--- src/rtl/pp_uart_rx_fifo.sv ---
// Receive FIFO behind pp_uart_receiver: 16 x {parity, data} entries, first-word-fall-through
// head, sticky overrun, level threshold interrupt and idle character-timeout interrupt.
module pp_uart_rx_fifo #(
  parameter int DEPTH      = 16,
  parameter int AW         = 4,
  parameter int TOUT_TICKS = 640
) (
  input  logic          clk,
  input  logic          rst,
  input  logic          soft_rst,
  input  logic          uart_clk,
  input  logic [7:0]    rec_dataH,
  input  logic          rec_readyH,
  input  logic [1:0]    parity_err,
  input  logic          rd_en,
  input  logic          clr_ovr,
  input  logic [4:0]    rx_thresh,
  output logic [7:0]    rd_data,
  output logic [1:0]    rd_perr,
  output logic          empty,
  output logic          full,
  output logic [AW:0]   count,
  output logic          overrun,
  output logic          level_irq,
  output logic          tout_irq
);

  localparam logic [AW:0] L_DEPTH = DEPTH[AW:0];
  localparam logic [9:0]  L_TOUT  = TOUT_TICKS[9:0];

  logic [9:0]    r_mem [DEPTH];
  logic [AW-1:0] r_wr_ptr;
  logic [AW-1:0] r_rd_ptr;
  logic [AW:0]   r_count;
  logic          r_wr_q;
  logic [7:0]    r_data_q;
  logic          r_ovr;
  logic [9:0]    r_tout;

  logic          w_empty;
  logic          w_full;
  logic          w_rd_acc;
  logic          w_wr_acc;
  logic          w_drop;
  logic [9:0]    w_head;

  assign w_empty  = (r_count == '0);
  assign w_full   = (r_count == L_DEPTH);
  assign w_rd_acc = rd_en && !w_empty;
  // A write into a full FIFO still fits when the head is popped in the same cycle.
  assign w_wr_acc = r_wr_q && (!w_full || w_rd_acc);
  assign w_drop   = r_wr_q && w_full && !w_rd_acc;
  assign w_head   = r_mem[r_rd_ptr];

  // Data is latched with the ready pulse; parity arrives one cycle later, together with wr_q.
  always_ff @(posedge clk) begin
    if (rec_readyH) r_data_q <= rec_dataH;
    if (w_wr_acc && soft_rst) r_mem[r_wr_ptr] <= {parity_err, r_data_q};
  end

  always_ff @(posedge clk or posedge rst) begin
    if (rst) begin
      r_wr_q   <= 1'b0;
      r_wr_ptr <= '0;
      r_rd_ptr <= '0;
      r_count  <= '0;
      r_ovr    <= 1'b0;
      r_tout   <= '0;
    end else if (!soft_rst) begin
      r_wr_q   <= 1'b0;
      r_wr_ptr <= '0;
      r_rd_ptr <= '0;
      r_count  <= '0;
      r_ovr    <= 1'b0;
      r_tout   <= '0;
    end else begin
      r_wr_q <= rec_readyH;
      if (w_wr_acc) r_wr_ptr <= r_wr_ptr + 1'b1;
      if (w_rd_acc) r_rd_ptr <= r_rd_ptr + 1'b1;
      if (w_wr_acc && !w_rd_acc)      r_count <= r_count + 1'b1;
      else if (w_rd_acc && !w_wr_acc) r_count <= r_count - 1'b1;
      if (w_drop)       r_ovr <= 1'b1;
      else if (clr_ovr) r_ovr <= 1'b0;
      if (r_wr_q || w_rd_acc || w_empty)     r_tout <= '0;
      else if (uart_clk && r_tout != L_TOUT) r_tout <= r_tout + 1'b1;
    end
  end

  assign rd_data   = w_empty ? 8'h00 : w_head[7:0];
  assign rd_perr   = w_empty ? 2'b00 : w_head[9:8];
  assign empty     = w_empty;
  assign full      = w_full;
  assign count     = r_count;
  assign overrun   = r_ovr;
  assign level_irq = (rx_thresh != '0) && (r_count >= rx_thresh);
  assign tout_irq  = (r_tout == L_TOUT);

endmodule

--- config.mk ---
export PLATFORM = ihp-sg13g2
export DESIGN_NAME = pp_uart_rx_fifo
export DESIGN_NICKNAME = d
export VERILOG_FILES = /design/src/rtl/pp_uart_rx_fifo.sv
export SDC_FILE = /design/constraint.sdc
export NUM_CORES = 1
export LEC_CHECK = 0
export ABC_AREA = 1
export BUFFER_PORTS_ARGS = -buffer_cell sg13g2_buf_1
export CAP_MARGIN = 10
export CORE_MARGIN = 20
export CORE_UTILIZATION = 25
export CTS_BUF_LIST = sg13g2_buf_4 sg13g2_buf_8 sg13g2_buf_16
export DETAILED_ROUTE_END_ITERATION = 10
export SYNTH_ARGS = -nofsm -noshare
export SYNTH_HDL_FRONTEND = slang
export SYNTH_SLANG_ARGS = --single-unit
--- constraint.sdc ---
create_clock -name clk -period 1.75 [get_ports clk]
set_input_delay 0 -clock clk [delete_from_list [all_inputs] [get_ports clk]]
set_output_delay 0 -clock clk [all_outputs]
set_load 0.03 [all_outputs]
==> results of run 1 <==
## synth_stat cells
master	number	share of area
tiehi	1	0.00044
buf_1	40	0.018
inv_2	1	0.00044
nor2_1	45	0.020
nand2_2	5	0.0033
nand2b_1	4	0.0022
and2_1	8	0.0044
buf_2	21	0.012
buf_4	9	0.0079
a22oi_1	4	0.0026
nand3_1	24	0.013
nor2_2	10	0.0066
a21oi_1	60	0.033
nor4_1	3	0.0020
nand2_1	205	0.090
inv_1	84	0.028
nor2b_1	28	0.015
buf_8	1	0.0014
and3_1	1	0.00077
a21oi_2	1	0.00088
nor3_2	1	0.00099
nand3b_1	2	0.0015
nand4_1	1	0.00066
xnor2_1	2	0.0018
nor3_1	15	0.0082
nor2b_2	2	0.0015
a221oi_1	40	0.035
o21ai_1	214	0.12
dfrbpq_1	193	0.57
## cell usage in the layout, fill, tap and decap left out, drive strengths merged
cell         count
nand4            1
nand3           24
a221oi          40
nand2b           4
nand2          210
dlygate4sd3     28
buf            205
nor3            16
dfrbpq         193
nor4             3
a21oi           61
xnor2            2
o21ai          214
nand3b           2
tiehi          168
and3             1
and2             8
nor2b           30
nor2            55
a22oi            4
inv             86
## worst paths after layout
check / startpoint / end / slack [ns] / cells past startpoint
min in group asynchronous: rst / count[4] / 0.32 / 3
max in group asynchronous: rst / r_rd_ptr[3] / 0.90 / 5
hold reg to reg: r_mem[15][1] / r_mem[15][1] / 0.29 / 2
setup reg to reg: count[0] / r_mem[4][2] / 0.14 / 9
setup / recovery: r_rd_ptr[0] / rd_data[0] / 0.1 / 9
hold / removal: rec_readyH / r_data_q[5] / 0.06 / 4
## layer usage
| layer | global-route usage | vias to the layer above | share of wire | wire, µm |
|---|---|---|---|---|
| Metal2 | 0.115 | 3491 | 0.50 | 16500 |
| Metal4 | 0.000628 | 0 | 0.033 | 1090 |
| Metal3 | 0.0853 | 154 | 0.47 | 15500 |
| Metal5 | 0 | - | 0 | 0 |
| Metal1 | - | 4076 | - | - |
## registers in the layout (all words and copies together), names as in the netlist
register and count:
count 5, overrun 1, r_data_q 8, r_mem 160
r_rd_ptr 4, r_tout 10, r_wr_ptr 4, r_wr_q 1
## kinds of logic after synthesis
group | Yosys count | synth area share
compound gates | 319 | 0.189
xor+xnor | 2 | 0.00176
buf+inv | 156 | 0.0665
flops | 193 | 0.572
other cells | 1 | 0.000439
simple gates | 354 | 0.170
## critical path, stage by stage (launching register included)
cell,delay (ns)
dfrbpq_2,0.22
buf_1,0.09
nor2_2,0.12
buf_2,0.13
buf_4,0.12
a221oi_1,0.08
a221oi_1,0.21
nor2_2,0.11
nor2_1,0.07
buf_2,0.13
## through the flow
stage / power, mW / hold WS, ns / std cells
5_1_grt: 12.5 / 0.0803 / 1355
3_5_place_dp: 7.96 / 0.164 / 1275
2_1_floorplan: 7.47 / 0.0994 / 1192
4_1_cts: 12.1 / 0.0671 / 1353
6_report: 12.1 / 0.0608 / 1355
3_3_place_gp: 7.93 / 0.161 / 1275
## area by class of cell
class | count | area [µm²]
sequential | 193 | 9460
clock buffer | 49 | 1500
tie | 168 | 1220
multi-input combinational | 675 | 6000
clock inverter | 1 | 5.44
fill | 4284 | 44600
timing repair buffer | 184 | 1790
inverter | 85 | 472
## power breakdown
group / switching (mW) / internal (mW)
logic: 1.01 / 0.557
clock network: 1.36 / 2.71
registers: 0.128 / 6.34
## what timing repair did
item,in CTS,in global routing
endpoints found under the hold margin,32,0
pin swaps,1,10
cloned,0,0
setup buffers,0,2
endpoints found under the setup margin,8,34
hold buffers,28,0
resized for setup,16,38
==> summary.txt, run 1 <==
Max VDD drop - 9.04 mV
Vias in the first global route - 7968
Final Max Tran Viols - 0
Violated checks - fanout limit
Die height - 297 µm
CTS tree - done
Worst Path Max Fanout - 8
Syn Inst Count - 1025
Crit end category - primary output
Final setup margin - 0.0951 ns
Routed wire length per instance - 24.4 µm
Pwr/cell area - 592 nW/µm²
Final hold vios - 0
Global-route wire length before repair - 52000 µm
Least-Margin Pin Slew - 0.337 ns
Mapped Area - 16500 µm²
Post-route setup TNS - 0 ns
Die ar. - 88300 µm²
Number of remaining DRC errors - 0
# setup viols final - 0
Num CTS Buffers - 49
Tapcells - 0
CTS Buffer Depth - 3
Area growth, synth to finish - 23.7%
Required time worst endpoint - 1.75 ns
Final min period - 1.65 ns
Number of antenna-violating nets in the routed design - 0
Flops & latches, synth - 193
DRT iter0 DRCs - 402
Initial antenna violation count - 0
Ant. Diodes - 0
Clock skew - 0.00559 ns
Insertion delay to the later sink of the worst-skew pair - 0.37 ns
Share of cells above drive strength 1 - 0.0996
Ports - 42
Root Driver - buf_8
Die width - 297 µm
RSZ-0062 raised after global routing - true
First-pass detailed-route iteration total - 5
GRT Overall Usage - 0.0496
Starting Density - 0.254
Hold Crit Class - in2reg
Syn. warnings - 1
Register area share after synthesis - 0.572
Largest net degree at the start of global routing - 17
Leak - 2880 nW
Num rows - 67
Placement Setup Slack - 0.143 ns
Period utilization - 0.946
Crit start category - flop
Clk slew on worst S/H paths - 0.03 ns
CTS H-tree depth - 5
Grt total ovfl - 0
# nets final - 1378
Core area - 65000 µm²
WL final - 33000 µm
Mapped Avg Cell Area - 16.1 µm²
Worst slew margin relative to its limit - 0.866
F_max - 604 MHz
Port Buffers - 41
Worst EP arrival - 1.65 ns
Routed via count - 7721
Outcome - finished, violations left
Post-detail-place hpwl - 25000 µm
RD Place Congestion - 0.493
Dpl cell area - 18300 µm²
Max Cap Viol - 0
Fin area - 20500 µm²
Unique masters post-synth - 29
Final core occ - 0.315
CTS Sinks - 193
Max-fanout violation count - 1
Vias per cell - 5.70
Kind of critical path - reg2out
No activity file was read; power rests on OpenSTA's default activity.
==> inputs of run 2 (changes only) <==
PLACE_DENSITY = 0.4   (was unset)
==> run 2 against run 1 <==
  * The flow still finishes with violations (fanout limit)
  * Maximum frequency is 0.32% higher
  * Global-route usage increased by 0.70 points
  * Sequential power about the same
  * Worst hold slack worse by 0.052 ns
  * Cell area up 0.90%
  * Core utilization grew 0.28 points
  * Critical path type unchanged
  * Largest power group unchanged
==> summary.txt, run 2 (same netlist as run 1, synthesis figures left out) <==
Outcome - finished, violations left
Violated checks - fanout limit
Final core occ - 0.317
CTS Sinks - 193
Total Power - 12.4 mW
CTS H-tree depth - 5
Sw frac - 0.213
Final hold vios - 0
Num CTS Buffers - 49
Period utilization - 0.943
Placement Setup Slack - 0.0771 ns
Required time worst endpoint - 1.75 ns
Max-fanout violation count - 1
Buf/Inv on CP - 2
Clock skew - 0.00945 ns
First-pass detailed-route iteration total - 4
Core area - 65000 µm²
Largest Register - r_mem
Vias per cell - 5.65
Die height - 297 µm
Post-detail-place hpwl - 28500 µm
Starting Density - 0.254
RR Endpoint - r_mem[13][6]
GRT Overall Usage - 0.0566
Final setup margin - 0.100 ns
R2R Path Start - count[3]
Worst EP arrival - 1.65 ns
Share of cells above drive strength 1 - 0.116
Largest net degree at the start of global routing - 17
Pwr/cell area - 600 nW/µm²
Vias in the first global route - 7974
Die width - 297 µm
Number of remaining DRC errors - 0
Number of antenna-violating nets in the routed design - 0
Sw power - 2.64 mW
Tapcells - 0
CP top delay family - compound AO/OA/AOI/OAI gates
Final Instance Count excl. Fillers - 1358
Insertion delay to the later sink of the worst-skew pair - 0.38 ns
F_max - 606 MHz
Hold Crit Class - in2reg
Num rows - 67
Max Cap Viol - 0
Ports - 42
Combinational Power Share - 0.143
Grt total ovfl - 0
Clock share of power - 0.335
Crit end category - primary output
Port Buffers - 41
Reg2reg path depth - 9
WL final - 37900 µm
Routed via count - 7668
CTS Buffer Depth - 3
Routed wire length per instance - 27.9 µm
DRT iter0 DRCs - 257
Max incr delay on CP - 0.26 ns
Reg2Reg Setup Slack - 0.12 ns
Least-Margin Pin Slew - 0.399 ns
Max reg flops - 160
RD Place Congestion - 0.471
Area growth, synth to finish - 24.8%
# setup viols final - 0
Final min period - 1.65 ns
Clk slew on worst S/H paths - 0.03 ns
Most frequent cells in the layout - 214 x o21ai_1, 200 x nand2_1, 190 x dfrbpq_1
Critical Path, Cell by Cell - buf_1 -> a21oi_1 -> o21ai_1 -> nand3_1 -> and2_1 -> a221oi_1 -> buf_2
CTS tree - done
Largest registers - r_mem (160), r_tout (10), r_data_q (8)
Ant. Diodes - 0
# nets final - 1381
Global-route wire length before repair - 56700 µm
Int Pwr - 9.74 mW
Leak - 2840 nW
Post-route setup TNS - 0 ns
Crit start category - flop
Placed cell count - 1279
Seq pwr share - 0.522
Fillers - 4413
Max VDD drop - 9.01 mV
Worst Hold Depth - 4
Initial antenna violation count - 0
Die ar. - 88300 µm²
Kind of critical path - reg2out
Slowest cell on crit path - dfrbpq_2
Worst slew margin relative to its limit - 0.841
Root Driver - buf_8
Final Max Tran Viols - 0
Worst Path Max Fanout - 8
Hold path start - rec_readyH
RSZ-0062 raised after global routing - true
WHS Endpoint - r_data_q[5]
Leading cell type in the layout, fill and taps excluded - o21ai_1
[run 2: layout make-up]
type / instances / area [µm²] / share of cell area
tie cells: 168 / 1220 / 0.0591
inverters: 85 / 492 / 0.0238
clock inverters: 1 / 5.44 / 0.000264
clock buffers: 49 / 1500 / 0.0729
flip-flops and latches: 193 / 9460 / 0.458
repair buffers: 187 / 1920 / 0.0932
multi-input cells: 675 / 6040 / 0.292
[run 2: routing by layer]
layer	GRT usage	wire length, µm	part of all wire
Metal2	0.131	19800	0.52
Metal3	0.0980	17600	0.46
Metal4	0	448	0.012
Metal5	0	9	0.00024
[run 2: power by group through the flow]
stage	Sequential, mW	Combinational [mW]	Clock, mW
floorplan	6.51	0.956	0
global placement	6.53	1.54	0
detailed placement	6.53	1.52	0
CTS	6.47	1.60	4.24
global route	6.49	1.97	4.43
finish	6.47	1.77	4.15
[run 2: repair_timing]
action	in CTS	in global routing
endpoints found under the hold margin	34	0
pin swaps	7	21
hold buffers	17	0
gates resized for setup	30	56
endpoints found under the setup margin	10	45
setup buffers	2	11
[run 2: worst max-delay path by stage]
stage | end | cells after the start | startpoint
2_1_floorplan | count[4] | 14 | count[2]
3_3_place_gp | r_mem[1][4] | 9 | count[3]
3_5_place_dp | r_mem[1][4] | 9 | count[3]
4_1_cts | rd_data[5] | 8 | r_rd_ptr[2]
5_1_grt | r_mem[13][6] | 9 | count[3]
6_report | rd_data[5] | 7 | r_rd_ptr[3]
[run 2: stage by stage]
step                      hold WS [ns]  instance area, µm²
after floorplan                 0.0994               17700
after global placement           0.162               18400
after detailed placement         0.166               18400
after CTS                      0.00517               20300
after global routing            0.0222               20600
final                          0.00915               20600
[run 2: tightest hold or removal path: cells and delay by family]
kind	cells	cell delay, ns
compound gates	1	0.04
buf+inv	2	0.24
simple gates	1	0.07
==> inputs of run 3 (changes only) <==
PLACE_DENSITY = 0.44   (was 0.4)
==> run 3 against run 2 <==
  * The flow still finishes with violations (fanout limit)
  * Critical path depth is 3 higher
  * Clock power fell by 1%
  * Register-to-register slack improved by 0.11 ns
  * Sequential share of layout area fell by 0.32 points
  * Critical path type unchanged
  * Highest routed layer unchanged
==> summary.txt, run 3 (same netlist as run 1, synthesis figures left out) <==
Required time worst endpoint - 1.75 ns
Sw frac - 0.209
Seq pwr share - 0.526
Metal3 Use GR - 0.0954
Largest net degree at the start of global routing - 17
Metal4 GRT Util - 0.000580
Leak - 2850 nW
Insertion delay to the later sink of the worst-skew pair - 0.38 ns
Crit path from - r_rd_ptr[0]
CTS H-tree depth - 5
WL final - 36200 µm
Tapcells - 0
GRT Overall Usage - 0.0541
Ports - 42
# setup viols final - 0
Metal2 GRT Util - 0.123
Ant. Diodes - 0
Global-route wire length before repair - 55000 µm
Reg2reg path depth - 9
Clock share of power - 0.332
RSZ-0062 raised after global routing - true
Fillers - 4398
RD Place Congestion - 0.480
Max-fanout violation count - 1
Area growth, synth to finish - 25.7%
Worst slew margin relative to its limit - 0.881
Int Pwr - 9.73 mW
Hold Crit Class - in2reg
CTS tree - done
# nets final - 1400
Die width - 297 µm
Max VDD drop - 11.5 mV
Final Max Tran Viols - 0
Combinational Power Share - 0.142
F_max - 606 MHz
Max Cap Viol - 0
Grt total ovfl - 0
Period utilization - 0.942
Num CTS Buffers - 49
Crit end category - primary output
CP endpoint - rd_data[4]
Worst EP arrival - 1.65 ns
CTS Sinks - 193
Clk slew on worst S/H paths - 0.03 ns
Crit start category - flop
First-pass detailed-route iteration total - 4
Root Driver - buf_8
Leading cell type in the layout, fill and taps excluded - o21ai_1
Share of cells above drive strength 1 - 0.107
Core area - 65000 µm²
Initial antenna violation count - 0
Final hold vios - 0
RR Endpoint - r_mem[10][8]
Violated checks - fanout limit
Sw power - 2.57 mW
Largest registers - r_mem (160), r_tout (10), r_data_q (8)
Outcome - finished, violations left
Die height - 297 µm
Post-detail-place hpwl - 27700 µm
Min Hold Slack - 0.116 ns
CTS Buffer Depth - 3
Number of antenna-violating nets in the routed design - 0
Largest Register - r_mem
Number of remaining DRC errors - 0
Pwr/cell area - 592 nW/µm²
Worst Path Max Fanout - 8
Routed wire length per instance - 26.3 µm
R2R Path Start - count[0]
Port Buffers - 41
Most frequent cells in the layout - 214 x o21ai_1, 201 x nand2_1, 190 x dfrbpq_1
Num rows - 67
Kind of critical path - reg2out
Starting Density - 0.254
Max reg flops - 160
DRT iter0 DRCs - 301
Vias in the first global route - 7921
Final min period - 1.65 ns
Routed via count - 7697
Vias per cell - 5.59
Least-Margin Pin Slew - 0.298 ns
Total Power - 12.3 mW
Clock skew - 0.00500 ns
GR peak layer - Metal2
Reg2Reg Setup Slack - 0.23 ns
Die ar. - 88300 µm²
## run 3: changes by cell type in the layout (fill, tap and decap cells not counted), sizes merged
cell         before  now
dlygate4sd3      17   27
buf             219  228
## run 3: area by class of cell
type / instances / area, µm² / area share
timing repair buffer: 206 / 2070 / 0.0994
sequential: 193 / 9460 / 0.455
tie: 168 / 1220 / 0.0587
clock inverter: 1 / 5.44 / 0.000262
multi-input combinational: 675 / 6040 / 0.291
inverter: 85 / 486 / 0.0234
clock buffer: 49 / 1500 / 0.0724
## run 3: worst min path at each step
stage | from | end | slack [ns] | cells past startpoint
global placement | rec_dataH[6] | r_data_q[6] | 0.17 | 3
finish | rec_readyH | r_data_q[3] | 0.12 | 4
global route | rec_dataH[3] | r_data_q[3] | 0.16 | 4
CTS | rec_readyH | r_data_q[3] | 0.13 | 4
floorplan | rec_dataH[0] | r_data_q[0] | 0.1 | 2
detailed placement | rec_dataH[4] | r_data_q[4] | 0.16 | 3
## run 3: through the flow
| stage | std cells | setup WS, ns | area [µm²] | setup TNS, ns | util |
|---|---|---|---|---|---|
| 6_report | 1377 | 0.101 | 20800 | 0 | 0.320 |
| 2_1_floorplan | 1192 | 0.488 | 17700 | 0 | - |
| 4_1_cts | 1364 | -0.00129 | 20400 | -0.00129 | 0.314 |
| 5_1_grt | 1377 | -0.0520 | 20800 | -0.137 | 0.320 |
| 3_5_place_dp | 1284 | 0.0530 | 18400 | 0 | 0.282 |
| 3_3_place_gp | 1284 | 0.0500 | 18400 | 0 | 0.282 |
## run 3: metal layers
metal   vias to the layer above  routed length [µm]  part of all wire
Metal4                        2                 649             0.018
Metal2                     3456               18300              0.51
Metal5                        -                   1          0.000028
Metal1                     4141                   -                 -
Metal3                       98               17200              0.48
## run 3: repair_timing
item	in CTS	in global routing
hold endpoints to repair	26	0
gates resized for setup	26	51
pin swaps	8	21
hold buffers	27	0
setup endpoints to repair	10	67
setup buffers	3	13
## run 3: worst max-delay path, stage by stage (launching register included)
cell and delay [ns]:
dfrbpq_2 0.25, buf_1 0.10, nor2_2 0.04, buf_8 0.09, buf_16 0.08, a221oi_1 0.23
a221oi_1 0.14, buf_2 0.12, nor2_2 0.06, nor2_2 0.04, buf_4 0.11
## run 3: power by group through the flow
stage / combinational (mW) / clock (mW) / sequential, mW
floorplan: 0.956 / 0 / 6.51
global placement: 1.50 / 0 / 6.52
detailed placement: 1.51 / 0 / 6.52
CTS: 1.60 / 4.17 / 6.47
global route: 1.94 / 4.34 / 6.49
finish: 1.74 / 4.09 / 6.47
